File: config.mk
export PLATFORM = asap7
export DESIGN_NAME = div_ctrl
export DESIGN_NICKNAME = d
export VERILOG_FILES = /design/src/rtl/div_ctrl.sv
export SDC_FILE = /design/constraint.sdc
export NUM_CORES = 1
export LEC_CHECK = 0
export BUFFER_PORTS_ARGS = -buffer_cell BUFx3_ASAP7_75t_R
export CAP_MARGIN = 25
export CORE_MARGIN = 1
export CORE_UTILIZATION = 55
export CORNER = TC
export DETAILED_ROUTE_END_ITERATION = 12
export PLACE_DENSITY_LB_ADDON = 0.25
export SLEW_MARGIN = 20
export SYNTH_ARGS = -nofsm -noshare
export SYNTH_HDL_FRONTEND = slang
export SYNTH_SLANG_ARGS = --single-unit
File: constraint.sdc
# times in ps, capacitances in fF
create_clock -name clk -period 365 [get_ports clk]
set_input_delay 18.25 -clock clk [delete_from_list [all_inputs] [get_ports clk]]
set_output_delay 18.25 -clock clk [all_outputs]
set_load 5 [all_outputs]
File: src/rtl/div_ctrl.sv
`timescale 1ns/1ps
// Sequencing controller around an unsigned 16-bit divider core: handles sign fix-up,
// divide-by-zero and signed overflow short-cuts, core timeout and a valid/ready response.
module div_ctrl #(
  parameter int unsigned INIT_CYCLES = 2,
  parameter int unsigned TIMEOUT     = 63
) (
  input  logic        clk,
  input  logic        reset,
  input  logic        req_valid,
  output logic        req_ready,
  input  logic        req_signed,
  input  logic        req_rem,
  input  logic [15:0] req_a,
  input  logic [15:0] req_b,
  output logic        core_init,
  output logic [15:0] core_op_A,
  output logic [15:0] core_op_B,
  input  logic [31:0] core_result,
  input  logic        core_done,
  output logic        rsp_valid,
  input  logic        rsp_ready,
  output logic [15:0] rsp_data,
  output logic        rsp_dbz,
  output logic        rsp_err
);

  localparam int unsigned CntMax = (TIMEOUT > INIT_CYCLES) ? TIMEOUT : INIT_CYCLES;
  localparam int unsigned CntW   = $clog2(CntMax + 1);

  typedef enum logic [1:0] {StIdle, StInit, StBusy, StRsp} state_e;

  state_e            state_q, state_d;
  logic [CntW-1:0]   cnt_q, cnt_d;
  logic [15:0]       op_a_q, op_a_d, op_b_q, op_b_d;
  logic [15:0]       data_q, data_d;
  logic              dbz_q, dbz_d, err_q, err_d;
  logic              rem_q, rem_d, neg_q_q, neg_q_d, neg_r_q, neg_r_d;
  logic              live_q;

  logic              accept;
  logic [15:0]       a_mag, b_mag, q_raw, r_raw, q_fix, r_fix;

  // live_q keeps req_ready low until the first edge after reset release
  assign req_ready = (state_q == StIdle) && live_q;
  assign core_init = (state_q == StInit);
  assign rsp_valid = (state_q == StRsp);
  assign core_op_A = op_a_q;
  assign core_op_B = op_b_q;
  assign rsp_data  = data_q;
  assign rsp_dbz   = dbz_q;
  assign rsp_err   = err_q;

  assign accept = req_valid && req_ready;
  assign a_mag  = (req_signed && req_a[15]) ? (~req_a + 16'd1) : req_a;
  assign b_mag  = (req_signed && req_b[15]) ? (~req_b + 16'd1) : req_b;
  assign q_raw  = core_result[15:0];
  assign r_raw  = core_result[31:16];
  assign q_fix  = neg_q_q ? (~q_raw + 16'd1) : q_raw;
  assign r_fix  = neg_r_q ? (~r_raw + 16'd1) : r_raw;

  always_comb begin
    state_d = state_q;
    cnt_d   = cnt_q;
    op_a_d  = op_a_q;
    op_b_d  = op_b_q;
    data_d  = data_q;
    dbz_d   = dbz_q;
    err_d   = err_q;
    rem_d   = rem_q;
    neg_q_d = neg_q_q;
    neg_r_d = neg_r_q;
    unique case (state_q)
      StIdle: begin
        if (accept) begin
          rem_d   = req_rem;
          neg_q_d = req_signed && (req_a[15] ^ req_b[15]);
          neg_r_d = req_signed && req_a[15];
          cnt_d   = '0;
          err_d   = 1'b0;
          dbz_d   = 1'b0;
          if (req_b == 16'h0000) begin
            state_d = StRsp;
            dbz_d   = 1'b1;
            data_d  = req_rem ? req_a : 16'hFFFF;
          end else if (req_signed && req_a == 16'h8000 && req_b == 16'hFFFF) begin
            // -32768 / -1 does not fit; answer directly without the core
            state_d = StRsp;
            data_d  = req_rem ? 16'h0000 : 16'h8000;
          end else begin
            state_d = StInit;
            op_a_d  = a_mag;
            op_b_d  = b_mag;
          end
        end
      end
      StInit: begin
        if (cnt_q == CntW'(INIT_CYCLES - 1)) begin
          state_d = StBusy;
          cnt_d   = '0;
        end else begin
          cnt_d = cnt_q + 1'b1;
        end
      end
      StBusy: begin
        if (core_done) begin
          state_d = StRsp;
          data_d  = rem_q ? r_fix : q_fix;
          err_d   = 1'b0;
        end else if (cnt_q == CntW'(TIMEOUT - 1)) begin
          state_d = StRsp;
          data_d  = 16'h0000;
          err_d   = 1'b1;
        end else begin
          cnt_d = cnt_q + 1'b1;
        end
      end
      StRsp: begin
        if (rsp_ready) state_d = StIdle;
      end
      default: state_d = StIdle;
    endcase
  end

  always_ff @(posedge clk or negedge reset) begin
    if (!reset) begin
      state_q <= StIdle;
      cnt_q   <= '0;
      op_a_q  <= '0;
      op_b_q  <= '0;
      data_q  <= '0;
      dbz_q   <= 1'b0;
      err_q   <= 1'b0;
      rem_q   <= 1'b0;
      neg_q_q <= 1'b0;
      neg_r_q <= 1'b0;
      live_q  <= 1'b0;
    end else begin
      state_q <= state_d;
      cnt_q   <= cnt_d;
      op_a_q  <= op_a_d;
      op_b_q  <= op_b_d;
      data_q  <= data_d;
      dbz_q   <= dbz_d;
      err_q   <= err_d;
      rem_q   <= rem_d;
      neg_q_q <= neg_q_d;
      neg_r_q <= neg_r_d;
      live_q  <= 1'b1;
    end
  end

endmodule

==> results of run 1 <==
[worst min-delay path: stages]
cell,delay (ps)
BUFx2_ASAP7_75t_R,13
BUFx2_ASAP7_75t_R,16
BUFx3_ASAP7_75t_R,63
[worst paths after layout]
path	to	from
worst min-delay path	rsp_err$_DFFE_PN0P_	reset
max in group asynchronous	cnt_q[2]$_DFFE_PN0P_	reset
worst min register to register	rsp_err$_DFFE_PN0P_	rsp_err$_DFFE_PN0P_
min in group clk	core_op_B[11]$_DFFE_PN0P_	req_b[11]
worst max-delay path	core_op_B[15]$_DFFE_PN0P_	req_a[1]
worst max register to register	rsp_data[6]$_DFFE_PN0P_	cnt_q[2]$_DFFE_PN0P_
[layout make-up]
class                           count  area [µm²]
Clock inverter                      1      0.0875
Inverter                           86        3.76
Sequential cell                    62        23.5
Tap cell                           82        2.39
Multi-Input combinational cell    385        41.3
Tie cell                           63        2.76
Fill cell                         678        35.0
Timing Repair Buffer              166        14.3
Clock buffer                       14        1.81
[through the flow]
step	hold slack [ps]	instance area, µm²	cells
6_report	4.46	89.9	859
2_1_floorplan	-2.91	73.3	622
3_5_place_dp	50.7	85.8	813
5_1_grt	0.930	89.9	859
4_1_cts	0.165	89.7	856
3_3_place_gp	51.0	85.8	813
[what timing repair did]
| action | in CTS | in global routing |
|---|---|---|
| endpoints found under the setup margin | 0 | 0 |
| hold endpoints to repair | 83 | 3 |
| setup buffers | 0 | 0 |
| resized for setup | 0 | 0 |
| hold buffers | 28 | 3 |
[kinds of logic (layout without fill, tap and decap cells)]
logic type | after synthesis | after routing | synth area share, %
AO/OA/AOI/OAI | 159 | 159 | 24.6
AND/OR/NAND/NOR | 180 | 180 | 23.5
XOR/XNOR | 46 | 46 | 10.4
flip-flops | 62 | 62 | 33.3
other | 1 | 63 | 0.0619
buffers and inverters | 112 | 267 | 8.11
[cells in the final DEF, fill, tap and decap left out, types with 16 or more instances in the layout]
cell type	count
AND2x2_ASAP7_75t_R	32
NAND2x1_ASAP7_75t_R	36
OR3x1_ASAP7_75t_R	30
AO21x1_ASAP7_75t_R	28
DFFASRHQNx1_ASAP7_75t_R	62
TIEHIx1_ASAP7_75t_R	63
OA21x2_ASAP7_75t_R	61
AND3x1_ASAP7_75t_R	24
BUFx3_ASAP7_75t_R	131
XNOR2x2_ASAP7_75t_R	32
OAI21x1_ASAP7_75t_R	16
BUFx2_ASAP7_75t_R	32
AOI21x1_ASAP7_75t_R	30
INVx1_ASAP7_75t_R	86
[power breakdown]
part           leakage [nW]  switching [W]  internal, W
logic                  55.8       0.000458     0.000422
clock network          2.47      0.0000728    0.0000937
registers              10.9      0.0000575     0.000335
[routing by layer]
metal | share of wire [%] | vias up
M7 | 0 | -
M6 | 0 | 0
M5 | 5.0 | 0
M4 | 10 | 85
M3 | 48 | 375
M2 | 37 | 3130
M1 | - | 2247
[flip-flops by register name, indices dropped and copies added, names as in the netlist]
| name | cells |
|---|---|
| rsp_data | 16 |
| core_op_B | 16 |
| neg_q_q | 1 |
| rem_q | 1 |
| cnt_q | 6 |
| rsp_err | 1 |
| core_op_A | 16 |
| neg_r_q | 1 |
| live_q | 1 |
| state_q | 2 |
| rsp_dbz | 1 |
[cell usage after synthesis (all sizes together), types with 14 or more instances]
master and instances:
NAND2 36, INV 86, XOR2 14, AND3 25
OR3 30, AND2 32, OR2 14, BUF 26
OAI21 16, DFFASRHQN 62, AOI21 30, OR4 15
XNOR2 32, OA21 61, AO21 28
==> key figures, run 1 <==
Outcome
  • Run status: completed

Detailed routing
  • Final antenna-violating net count: 0
  • First DRT Iteration DRCs: 141
  • Via count: 5837
  • DR DRC count: 0
  • Wire length on M2: approximately 580 µm
  • Amount of wire on M3 after detailed routing: roughly 750 µm
  • M4 wire length: between 150 and 200 µm
  • Post-DR wirelength/cell: around 1.8 µm
  • First drt pass iteration count: 4
  • Vias per cell: 6.80
  • Final routed wirelength across all metal layers: between 1.5 and 2 mm

Global routing
  • GR peak layer: M2
  • Sum of overflow across all layers after global routing: 0
  • GR M4 Demand/Resource: 2.89%
  • First-pass GRT wire length: 2.56 mm
  • M3 Resource Use GR: 20.7%
  • GR Util M2: between 20% and 30%
  • Via count of the first global-routing pass: between 5000 and 6000
  • Total routing usage reported by global routing: a little over a tenth
  • Maximum number of pins on one net before global-route repair: ~60

Cells and area
  • Share of the core filled with cells: between 70% and 80%
  • Share of layout cells above drive strength 1: approximately 45%
  • Final #Nets: ~840
  • Count of antenna diodes in the layout: 0
  • P&R area growth vs syn: 27.4%

Logic synthesis
  • Share of synthesized registers carrying an async set or reset: 100%
  • Largest cells by area after synthesis: DFFASRHQNx1_ASAP7_75t_R (33%), OA21x2_ASAP7_75t_R (8.8%), XNOR2x2_ASAP7_75t_R (7.3%)
  • Area share of the largest cell type after synthesis: between 30% and 40%
  • Post-synthesis average cell area: between 0.1 and 0.15 µm²
  • Synthesized flop and latch total: 62
  • Portion of the post-synthesis area used by sequential elements: between 30% and 40%
  • Cell area after technology mapping: 70.6 µm²
  • Yosys warning count: 1
  • Library cell with the largest summed area after synthesis: DFFASRHQNx1_ASAP7_75t_R
  • Distinct cells, synth: 33
  • Number of cells produced by synthesis: 560
  • Synth Flop Type: DFFASRHQNx1_ASAP7_75t_R

Setup path
  • Worst Path Buf+Inv: 4
  • Setup CP Type: input pin to flip-flop
  • Critical-path maximum fanout: 20
  • CP Data Required Time: 421 ps
  • Critical-path cell list: BUFx2 -> BUFx3 -> OR5x1 -> OR5x1 -> OR4x2 -> AND3x2 -> BUFx6f -> AND3x1 -> BUFx2 -> AO21x1
  • Largest stage delay on the critical path: 66 ps
  • Family with the most delay on the worst path: simple AND/OR/NAND/NOR gates
  • FF-to-FF setup slack: 49 ps
  • Critical Path Slowest Stage Cell: OR5x1_ASAP7_75t_R
  • Critical path endpoint category: flip-flop
  • Sort of element at the start of the critical path: input pin
  • Arrival time reported for the critical path endpoint: roughly 370 ps
  • Count of cell instances traversed by the critical path: 10
  • Worst Reg-to-Reg Cells: 7

Timing
  • Fin Setup TNS: 0 ps
  • Least setup slack across all paths after layout: between 40 and 50 ps
  • Maximum clock skew at final layout: roughly 4.2 ps
  • Period minus WS final: around 320 ps
  • RSZ-0062 raised after global routing: false
  • Final Hold Vio Count: 0
  • Part of the cycle the worst path needs: between 80 and 90%
  • Final number of setup-violating endpoints: 0
  • Final slew viol count: 0
  • Maximum clock frequency: 3160 MHz
  • Slew margin rel.: roughly 36%
  • Transition time of the tightest slew-check pin: between 200 and 250 ps

Placement
  • Buffers added on ports: ~120
  • Final estimated routing congestion in global placement: 0.553
  • Placement-stage worst setup slack: about 9.8 ps
  • Post-DP HPWL: about 1.2 mm

Clock network
  • Number of buffers created by CTS: 9
  • Number of sinks on the clock net: between 60 and 70
  • Clock Root Buffer: BUFx4_ASAP7_75t_R
  • Number of H-tree branching levels: 3
  • TritonCTS clock tree: done
  • Clk pin slew, worst setup/hold paths: approximately 21 ps
  • Source-to-sink clock delay at the later pin of the worst-skew pair: slightly above 60 ps
  • Maximum count of clock buffers along a single path: 2

Die
  • Overall die width: approximately 13 µm
  • Area of the die: roughly 180 µm²
  • Std cell rows: 41
  • Number of ports placed on the die boundary: 124
  • Effective utilization at floorplan: between 50% and 60%
  • Placeable core region: 125 µm²
  • Die boundary height: 13.3 µm

Power and ir drop
  • Leakage power summed over all cells: just under 70 nW
  • PnR Total Power: about 0.0014 W
  • Worst supply voltage drop on vdd: about 0.0099 V
  • Power density relative to cell area: 16000 nW/µm²

Hold path
  • Class of the tightest hold or removal check: input pin to asynchronous set/reset pin

Flow run
  • Max-capacitance violation count: 0
Power figures use the tool's default switching activity.
==> run 2: changes to the inputs <==
- BUFFER_PORTS_ARGS: -buffer_cell BUFx3_ASAP7_75t_R -> -buffer_cell BUFx2_ASAP7_75t_R
- CAP_MARGIN: 25 -> 20
==> key figures, run 2 (synthesized netlist as in run 1, its figures left out) <==
Placement
  • Final estimated routing congestion in global placement: 0.558
  • Area of placed instances: ~84 µm²
  • Post-DP HPWL: 1.26 mm
  • Placement-stage worst setup slack: between 20 and 25 ps
  • Buffers added on ports: between 100 and 150

Clock network
  • Number of buffers created by CTS: 9
  • Total of cells resized after clock tree synthesis: 0
  • Clock Root Buffer: BUFx4_ASAP7_75t_R
  • Setup bufs post-CTS: 0
  • TritonCTS clock tree: done
  • Number of sinks on the clock net: between 60 and 70
  • Maximum count of clock buffers along a single path: 2
  • Number of hold buffers added after cts: 13
  • Source-to-sink clock delay at the later pin of the worst-skew pair: approximately 62 ps
  • Number of H-tree branching levels: 3
  • Clk pin slew, worst setup/hold paths: roughly 22 ps

Die
  • Area of the die: between 150 and 200 µm²
  • Std cell rows: ~40
  • Placeable core region: around 120 µm²
  • Die boundary height: between 10 and 15 µm
  • Number of ports placed on the die boundary: roughly 120
  • Overall die width: roughly 13 µm
  • Effective utilization at floorplan: 56.5%

Timing
  • Part of the cycle the worst path needs: 86.6%
  • Transition time of the tightest slew-check pin: approximately 150 ps
  • Final number of setup-violating endpoints: 0
  • Maximum clock skew at final layout: ~4 ps
  • Fin Setup TNS: 0 ps
  • Least setup slack across all paths after layout: about 50 ps
  • RSZ-0062 raised after global routing: false
  • Maximum clock frequency: 3160 MHz
  • Final slew viol count: 0
  • Period minus WS final: roughly 320 ps
  • Slew margin rel.: 52.9%
  • Post-Route Hold Slack: 2.51 ps
  • Final Hold Vio Count: 0

Setup path
  • Sort of element at the start of the critical path: flip-flop
  • CP Data Required Time: roughly 410 ps
  • Critical-path maximum fanout: 20
  • Critical path endpoint category: flip-flop
  • Worst Path Buf+Inv: 1
  • Largest stage delay on the critical path: around 74 ps
  • Critical Path Slowest Stage Cell: DFFASRHQNx1_ASAP7_75t_R
  • Setup CP Type: flip-flop to flip-flop
  • Family with the most delay on the worst path: simple AND/OR/NAND/NOR gates
  • Arrival time reported for the critical path endpoint: around 360 ps
  • Critical-path cell list: OR4x1 -> OA31x2 -> OR3x1 -> AO21x1 -> BUFx6f -> AND2x2 -> AOI21x1

Detailed routing
  • Final antenna-violating net count: 0
  • Via count: just under 6000
  • DR DRC count: 0
  • Post-DR wirelength/cell: approximately 1.8 µm
  • First drt pass iteration count: 4
  • Final routed wirelength across all metal layers: about 1.6 mm
  • Vias per cell: slightly below 7
  • First DRT Iteration DRCs: roughly 170

Cells and area
  • Count of antenna diodes in the layout: 0
  • Final #Nets: 830
  • Final std cell area, no fill: approximately 87 µm²
  • Share of layout cells above drive strength 1: between 40% and 50%
  • Leading cell types in the layout, fill and taps excluded: BUFx2_ASAP7_75t_R (137), INVx1_ASAP7_75t_R (86), TIEHIx1_ASAP7_75t_R (63)
  • P&R area growth vs syn: 23.6%
  • Most common library cell in the layout ignoring fill and taps: BUFx2_ASAP7_75t_R

Power and ir drop
  • Leakage power summed over all cells: roughly 64 nW
  • Power density relative to cell area: roughly 16000 nW/µm²
  • Worst supply voltage drop on vdd: approximately 0.0092 V

Outcome
  • Run status: completed

Global routing
  • Sum of overflow across all layers after global routing: 0
  • Via count of the first global-routing pass: around 5300
  • First-pass GRT wire length: ~2.5 mm
  • Total routing usage reported by global routing: 10.8%
  • Maximum number of pins on one net before global-route repair: 33

Hold path
  • Class of the tightest hold or removal check: input pin to flip-flop

Flow run
  • Max-capacitance violation count: 0
run 2: path summary, 6_finish.rpt:
check	startpoint	endpoint	slack (ps)	cells after the start
max in group asynchronous	reset	core_op_A[12]$_DFFE_PN0P_	245	4
min in group asynchronous	reset	rsp_dbz$_DFFE_PN0P_	12	3
min	req_b[2]	core_op_B[2]$_DFFE_PN0P_	3	4
min reg2reg	rsp_data[12]$_DFFE_PN0P_	rsp_data[12]$_DFFE_PN0P_	57	1
max reg2reg	cnt_q[3]$_DFFE_PN0P_	rsp_data[9]$_DFFE_PN0P_	49	7
max	cnt_q[3]$_DFFE_PN0P_	rsp_data[9]$_DFFE_PN0P_	49	7
run 2: tightest hold or removal path, stage by stage:
cell	delay, ps
BUFx2_ASAP7_75t_R	18
XNOR2x2_ASAP7_75t_R	23
NAND2x1_ASAP7_75t_R	7
OA21x2_ASAP7_75t_R	15
run 2: final cells by class:
| cell class | count | area, µm² |
|---|---|---|
| clock inverter | 1 | 0.0729 |
| tie | 63 | 2.76 |
| multi-input combinational | 385 | 41.3 |
| clock buffer | 15 | 1.95 |
| fill | 706 | 37.7 |
| inverter | 86 | 3.76 |
| sequential | 62 | 23.5 |
| tap | 82 | 2.39 |
| timing repair buffer | 152 | 11.5 |
run 2: through the flow:
step / util (%) / total power (W) / instances
2_1_floorplan: - / 0.00105 / 622
3_3_place_gp: 67.5 / 0.00122 / 817
3_5_place_dp: 67.5 / 0.00123 / 817
4_1_cts: 69.8 / 0.00141 / 846
5_1_grt: 69.8 / 0.00145 / 846
6_report: 69.8 / 0.00140 / 846
run 2: power by group:
part | internal, W | switching, W | leakage [nW] | total [W]
clock network | 0.000100 | 0.0000725 | 2.62 | 0.000173
registers | 0.000335 | 0.0000577 | 10.9 | 0.000393
logic | 0.000382 | 0.000456 | 50.4 | 0.000839
run 2: layer usage:
| layer | global-route usage [%] | part of all wire (%) | vias up | wire length [µm] |
|---|---|---|---|---|
| M2 | 25.3 | 37 | 3086 | 573 |
| M3 | 21.0 | 48 | 401 | 745 |
| M4 | 3.18 | 11 | 80 | 172 |
| M6 | 0 | 0 | 0 | 0 |
| M7 | 0 | 0 | - | 0 |
| M1 | - | - | 2220 | - |
| M5 | 3.62 | 4.4 | 0 | 69 |
==> run 3: changes to the inputs <==
- CORE_UTILIZATION: 55 -> 45
- CTS_CLUSTER_SIZE: not set -> 40
==> key figures, run 3 (synthesized netlist as in run 1, its figures left out) <==
Flow run
  • Max-capacitance violation count: 0

Setup path
  • FF-to-FF setup slack: between 30 and 40 ps
  • Endpoint of the most critical register-to-register path: rsp_data[15]$_DFFE_PN0P_
  • Worst Reg-to-Reg Cells: 7
  • Worst flop-to-flop path startpoint: cnt_q[0]$_DFFE_PN0P_
  • CP Data Required Time: a little over 400 ps
  • Arrival time reported for the critical path endpoint: between 300 and 400 ps
  • Setup CP Type: flip-flop to flip-flop
  • Critical-path maximum fanout: 20
  • Critical path endpoint category: flip-flop
  • Sort of element at the start of the critical path: flip-flop

Clock network
  • Number of sinks on the clock net: 62
  • Number of H-tree branching levels: 3
  • TritonCTS clock tree: done
  • Clock Root Buffer: BUFx4_ASAP7_75t_R
  • Number of hold buffers added after cts: 13
  • Maximum count of clock buffers along a single path: 2
  • Clk pin slew, worst setup/hold paths: about 23 ps
  • Source-to-sink clock delay at the later pin of the worst-skew pair: 62 ps
  • Number of buffers created by CTS: 9
  • Total of cells resized after clock tree synthesis: 0
  • Setup bufs post-CTS: 0

Cells and area
  • Share of layout cells above drive strength 1: between 40% and 50%
  • Final Instance Count excl. Fillers: around 850
  • Leading cell types in the layout, fill and taps excluded: BUFx2_ASAP7_75t_R (140), INVx1_ASAP7_75t_R (86), TIEHIx1_ASAP7_75t_R (63)
  • P&R area growth vs syn: 23.4%
  • Most common library cell in the layout ignoring fill and taps: BUFx2_ASAP7_75t_R
  • Layout filler cell count: 841
  • Final #Nets: just over 800
  • Share of the core filled with cells: 56.2%
  • Count of antenna diodes in the layout: 0

Die
  • Number of ports placed on the die boundary: 124
  • Die boundary height: between 10 and 15 µm
  • Placeable core region: 155 µm²
  • Effective utilization at floorplan: between 40% and 50%
  • Area of the die: between 200 and 250 µm²
  • Overall die width: around 15 µm
  • Std cell rows: 46

Detailed routing
  • Vias per cell: roughly 6.8
  • M4 wire length: 181 µm
  • First drt pass iteration count: 4
  • Wire length on M2: 613 µm
  • Amount of wire on M3 after detailed routing: approximately 740 µm
  • Via count: between 5000 and 6000
  • Post-DR wirelength/cell: 1.89 µm
  • First DRT Iteration DRCs: 127
  • Final antenna-violating net count: 0
  • DR DRC count: 0
  • Final routed wirelength across all metal layers: 1.61 mm

Global routing
  • First-pass GRT wire length: roughly 2.5 mm
  • Maximum number of pins on one net before global-route repair: 63
  • GR M4 Demand/Resource: ~3.3%
  • GR peak layer: M2
  • Sum of overflow across all layers after global routing: 0
  • Total routing usage reported by global routing: roughly 9.3%
  • Via count of the first global-routing pass: ~5400
  • GR Util M2: between 20 and 25%
  • M3 Resource Use GR: between 10% and 20%

Power and ir drop
  • Power density relative to cell area: 16000 nW/µm²
  • Portion of total power attributed to combinational logic: between 50% and 60%
  • Reg power frac: approximately 28%
  • Int Pwr: 0.000801 W
  • PnR Total Power: 0.00139 W
  • Worst supply voltage drop on vdd: ~0.0028 V
  • Clock Power Share: 11.7%
  • Net switching power figure: roughly 0.00059 W
  • Leakage power summed over all cells: between 60 and 70 nW
  • Switching share of total power: between 40% and 50%

Timing
  • Slew margin rel.: 50.7%
  • Final Hold Vio Count: 6
  • Post-Route Hold Slack: -4.47 ps
  • Final number of setup-violating endpoints: 0
  • Maximum clock frequency: about 3000 MHz
  • Period minus WS final: approximately 330 ps
  • Final slew viol count: 0
  • Fin Setup TNS: 0 ps
  • Part of the cycle the worst path needs: approximately nine tenths
  • Maximum clock skew at final layout: 4.01 ps
  • Transition time of the tightest slew-check pin: roughly 160 ps
  • RSZ-0062 raised after global routing: false

Placement
  • Post-DP HPWL: 1.27 mm
  • Placed instance count: between 800 and 900
  • Final estimated routing congestion in global placement: around 0.59
  • Buffers added on ports: 123

Outcome
  • Run status: finished with violations
  • Violated checks: negative hold slack

Hold path
  • Class of the tightest hold or removal check: input pin to asynchronous set/reset pin
[run 3: metal layers]
layer,up-vias,part of all wire (%)
M1,2216,-
M2,3143,38
M3,378,46
M7,-,0
M5,0,4.7
M4,72,11
M6,0,0
[run 3: cell type report]
| class | count | area, µm² | share of cell area [%] |
|---|---|---|---|
| Clock buffer | 14 | 1.72 | 1.97 |
| Clock inverter | 2 | 0.146 | 0.167 |
| Inverter | 86 | 3.76 | 4.32 |
| Multi-Input combinational cell | 385 | 41.3 | 47.4 |
| Sequential cell | 62 | 23.5 | 27.0 |
| Tap cell | 92 | 2.68 | 3.08 |
| Tie cell | 63 | 2.76 | 3.16 |
| Timing Repair Buffer | 150 | 11.2 | 12.9 |
[run 3: worst max path at each step]
stage / from / to / slack, ps
global route: cnt_q[0]$_DFFE_PN0P_ / rsp_data[15]$_DFFE_PN0P_ / 25
global placement: req_a[1] / core_op_A[1]$_DFFE_PN0P_ / 17
finish: cnt_q[0]$_DFFE_PN0P_ / rsp_data[15]$_DFFE_PN0P_ / 31
detailed placement: req_a[1] / rsp_data[10]$_DFFE_PN0P_ / 13
floorplan: req_a[3] / core_op_A[10]$_DFFE_PN0P_ / 48
CTS: cnt_q[0]$_DFFE_PN0P_ / rsp_data[15]$_DFFE_PN0P_ / 40
[run 3: power groups by stage]
stage | Clock (W) | Sequential [W] | Combinational, W
detailed placement | 0 | 0.000400 | 0.000833
CTS | 0.000165 | 0.000395 | 0.000837
global route | 0.000173 | 0.000400 | 0.000871
finish | 0.000163 | 0.000394 | 0.000834
global placement | 0 | 0.000400 | 0.000825
floorplan | 0 | 0.000384 | 0.000671
[run 3: worst max-delay path, stage by stage (launching register included)]
cell                     delay [ps]
DFFASRHQNx1_ASAP7_75t_R          81
INVx1_ASAP7_75t_R                40
OA31x2_ASAP7_75t_R               46
OR3x1_ASAP7_75t_R                33
AO21x1_ASAP7_75t_R               23
BUFx3_ASAP7_75t_R                37
AO21x1_ASAP7_75t_R               26
OA22x2_ASAP7_75t_R               22
[run 3: through the flow]
stage | cell area [µm²] | hold WS [ps] | worst slack (ps)
global placement | 84.1 | 49.2 | 17.0
global route | 87.1 | 0.155 | 25.3
finish | 87.1 | -4.47 | 30.9
detailed placement | 84.1 | 48.4 | 12.7
CTS | 86.9 | 0.538 | 40.0
floorplan | 73.3 | -2.91 | 47.9
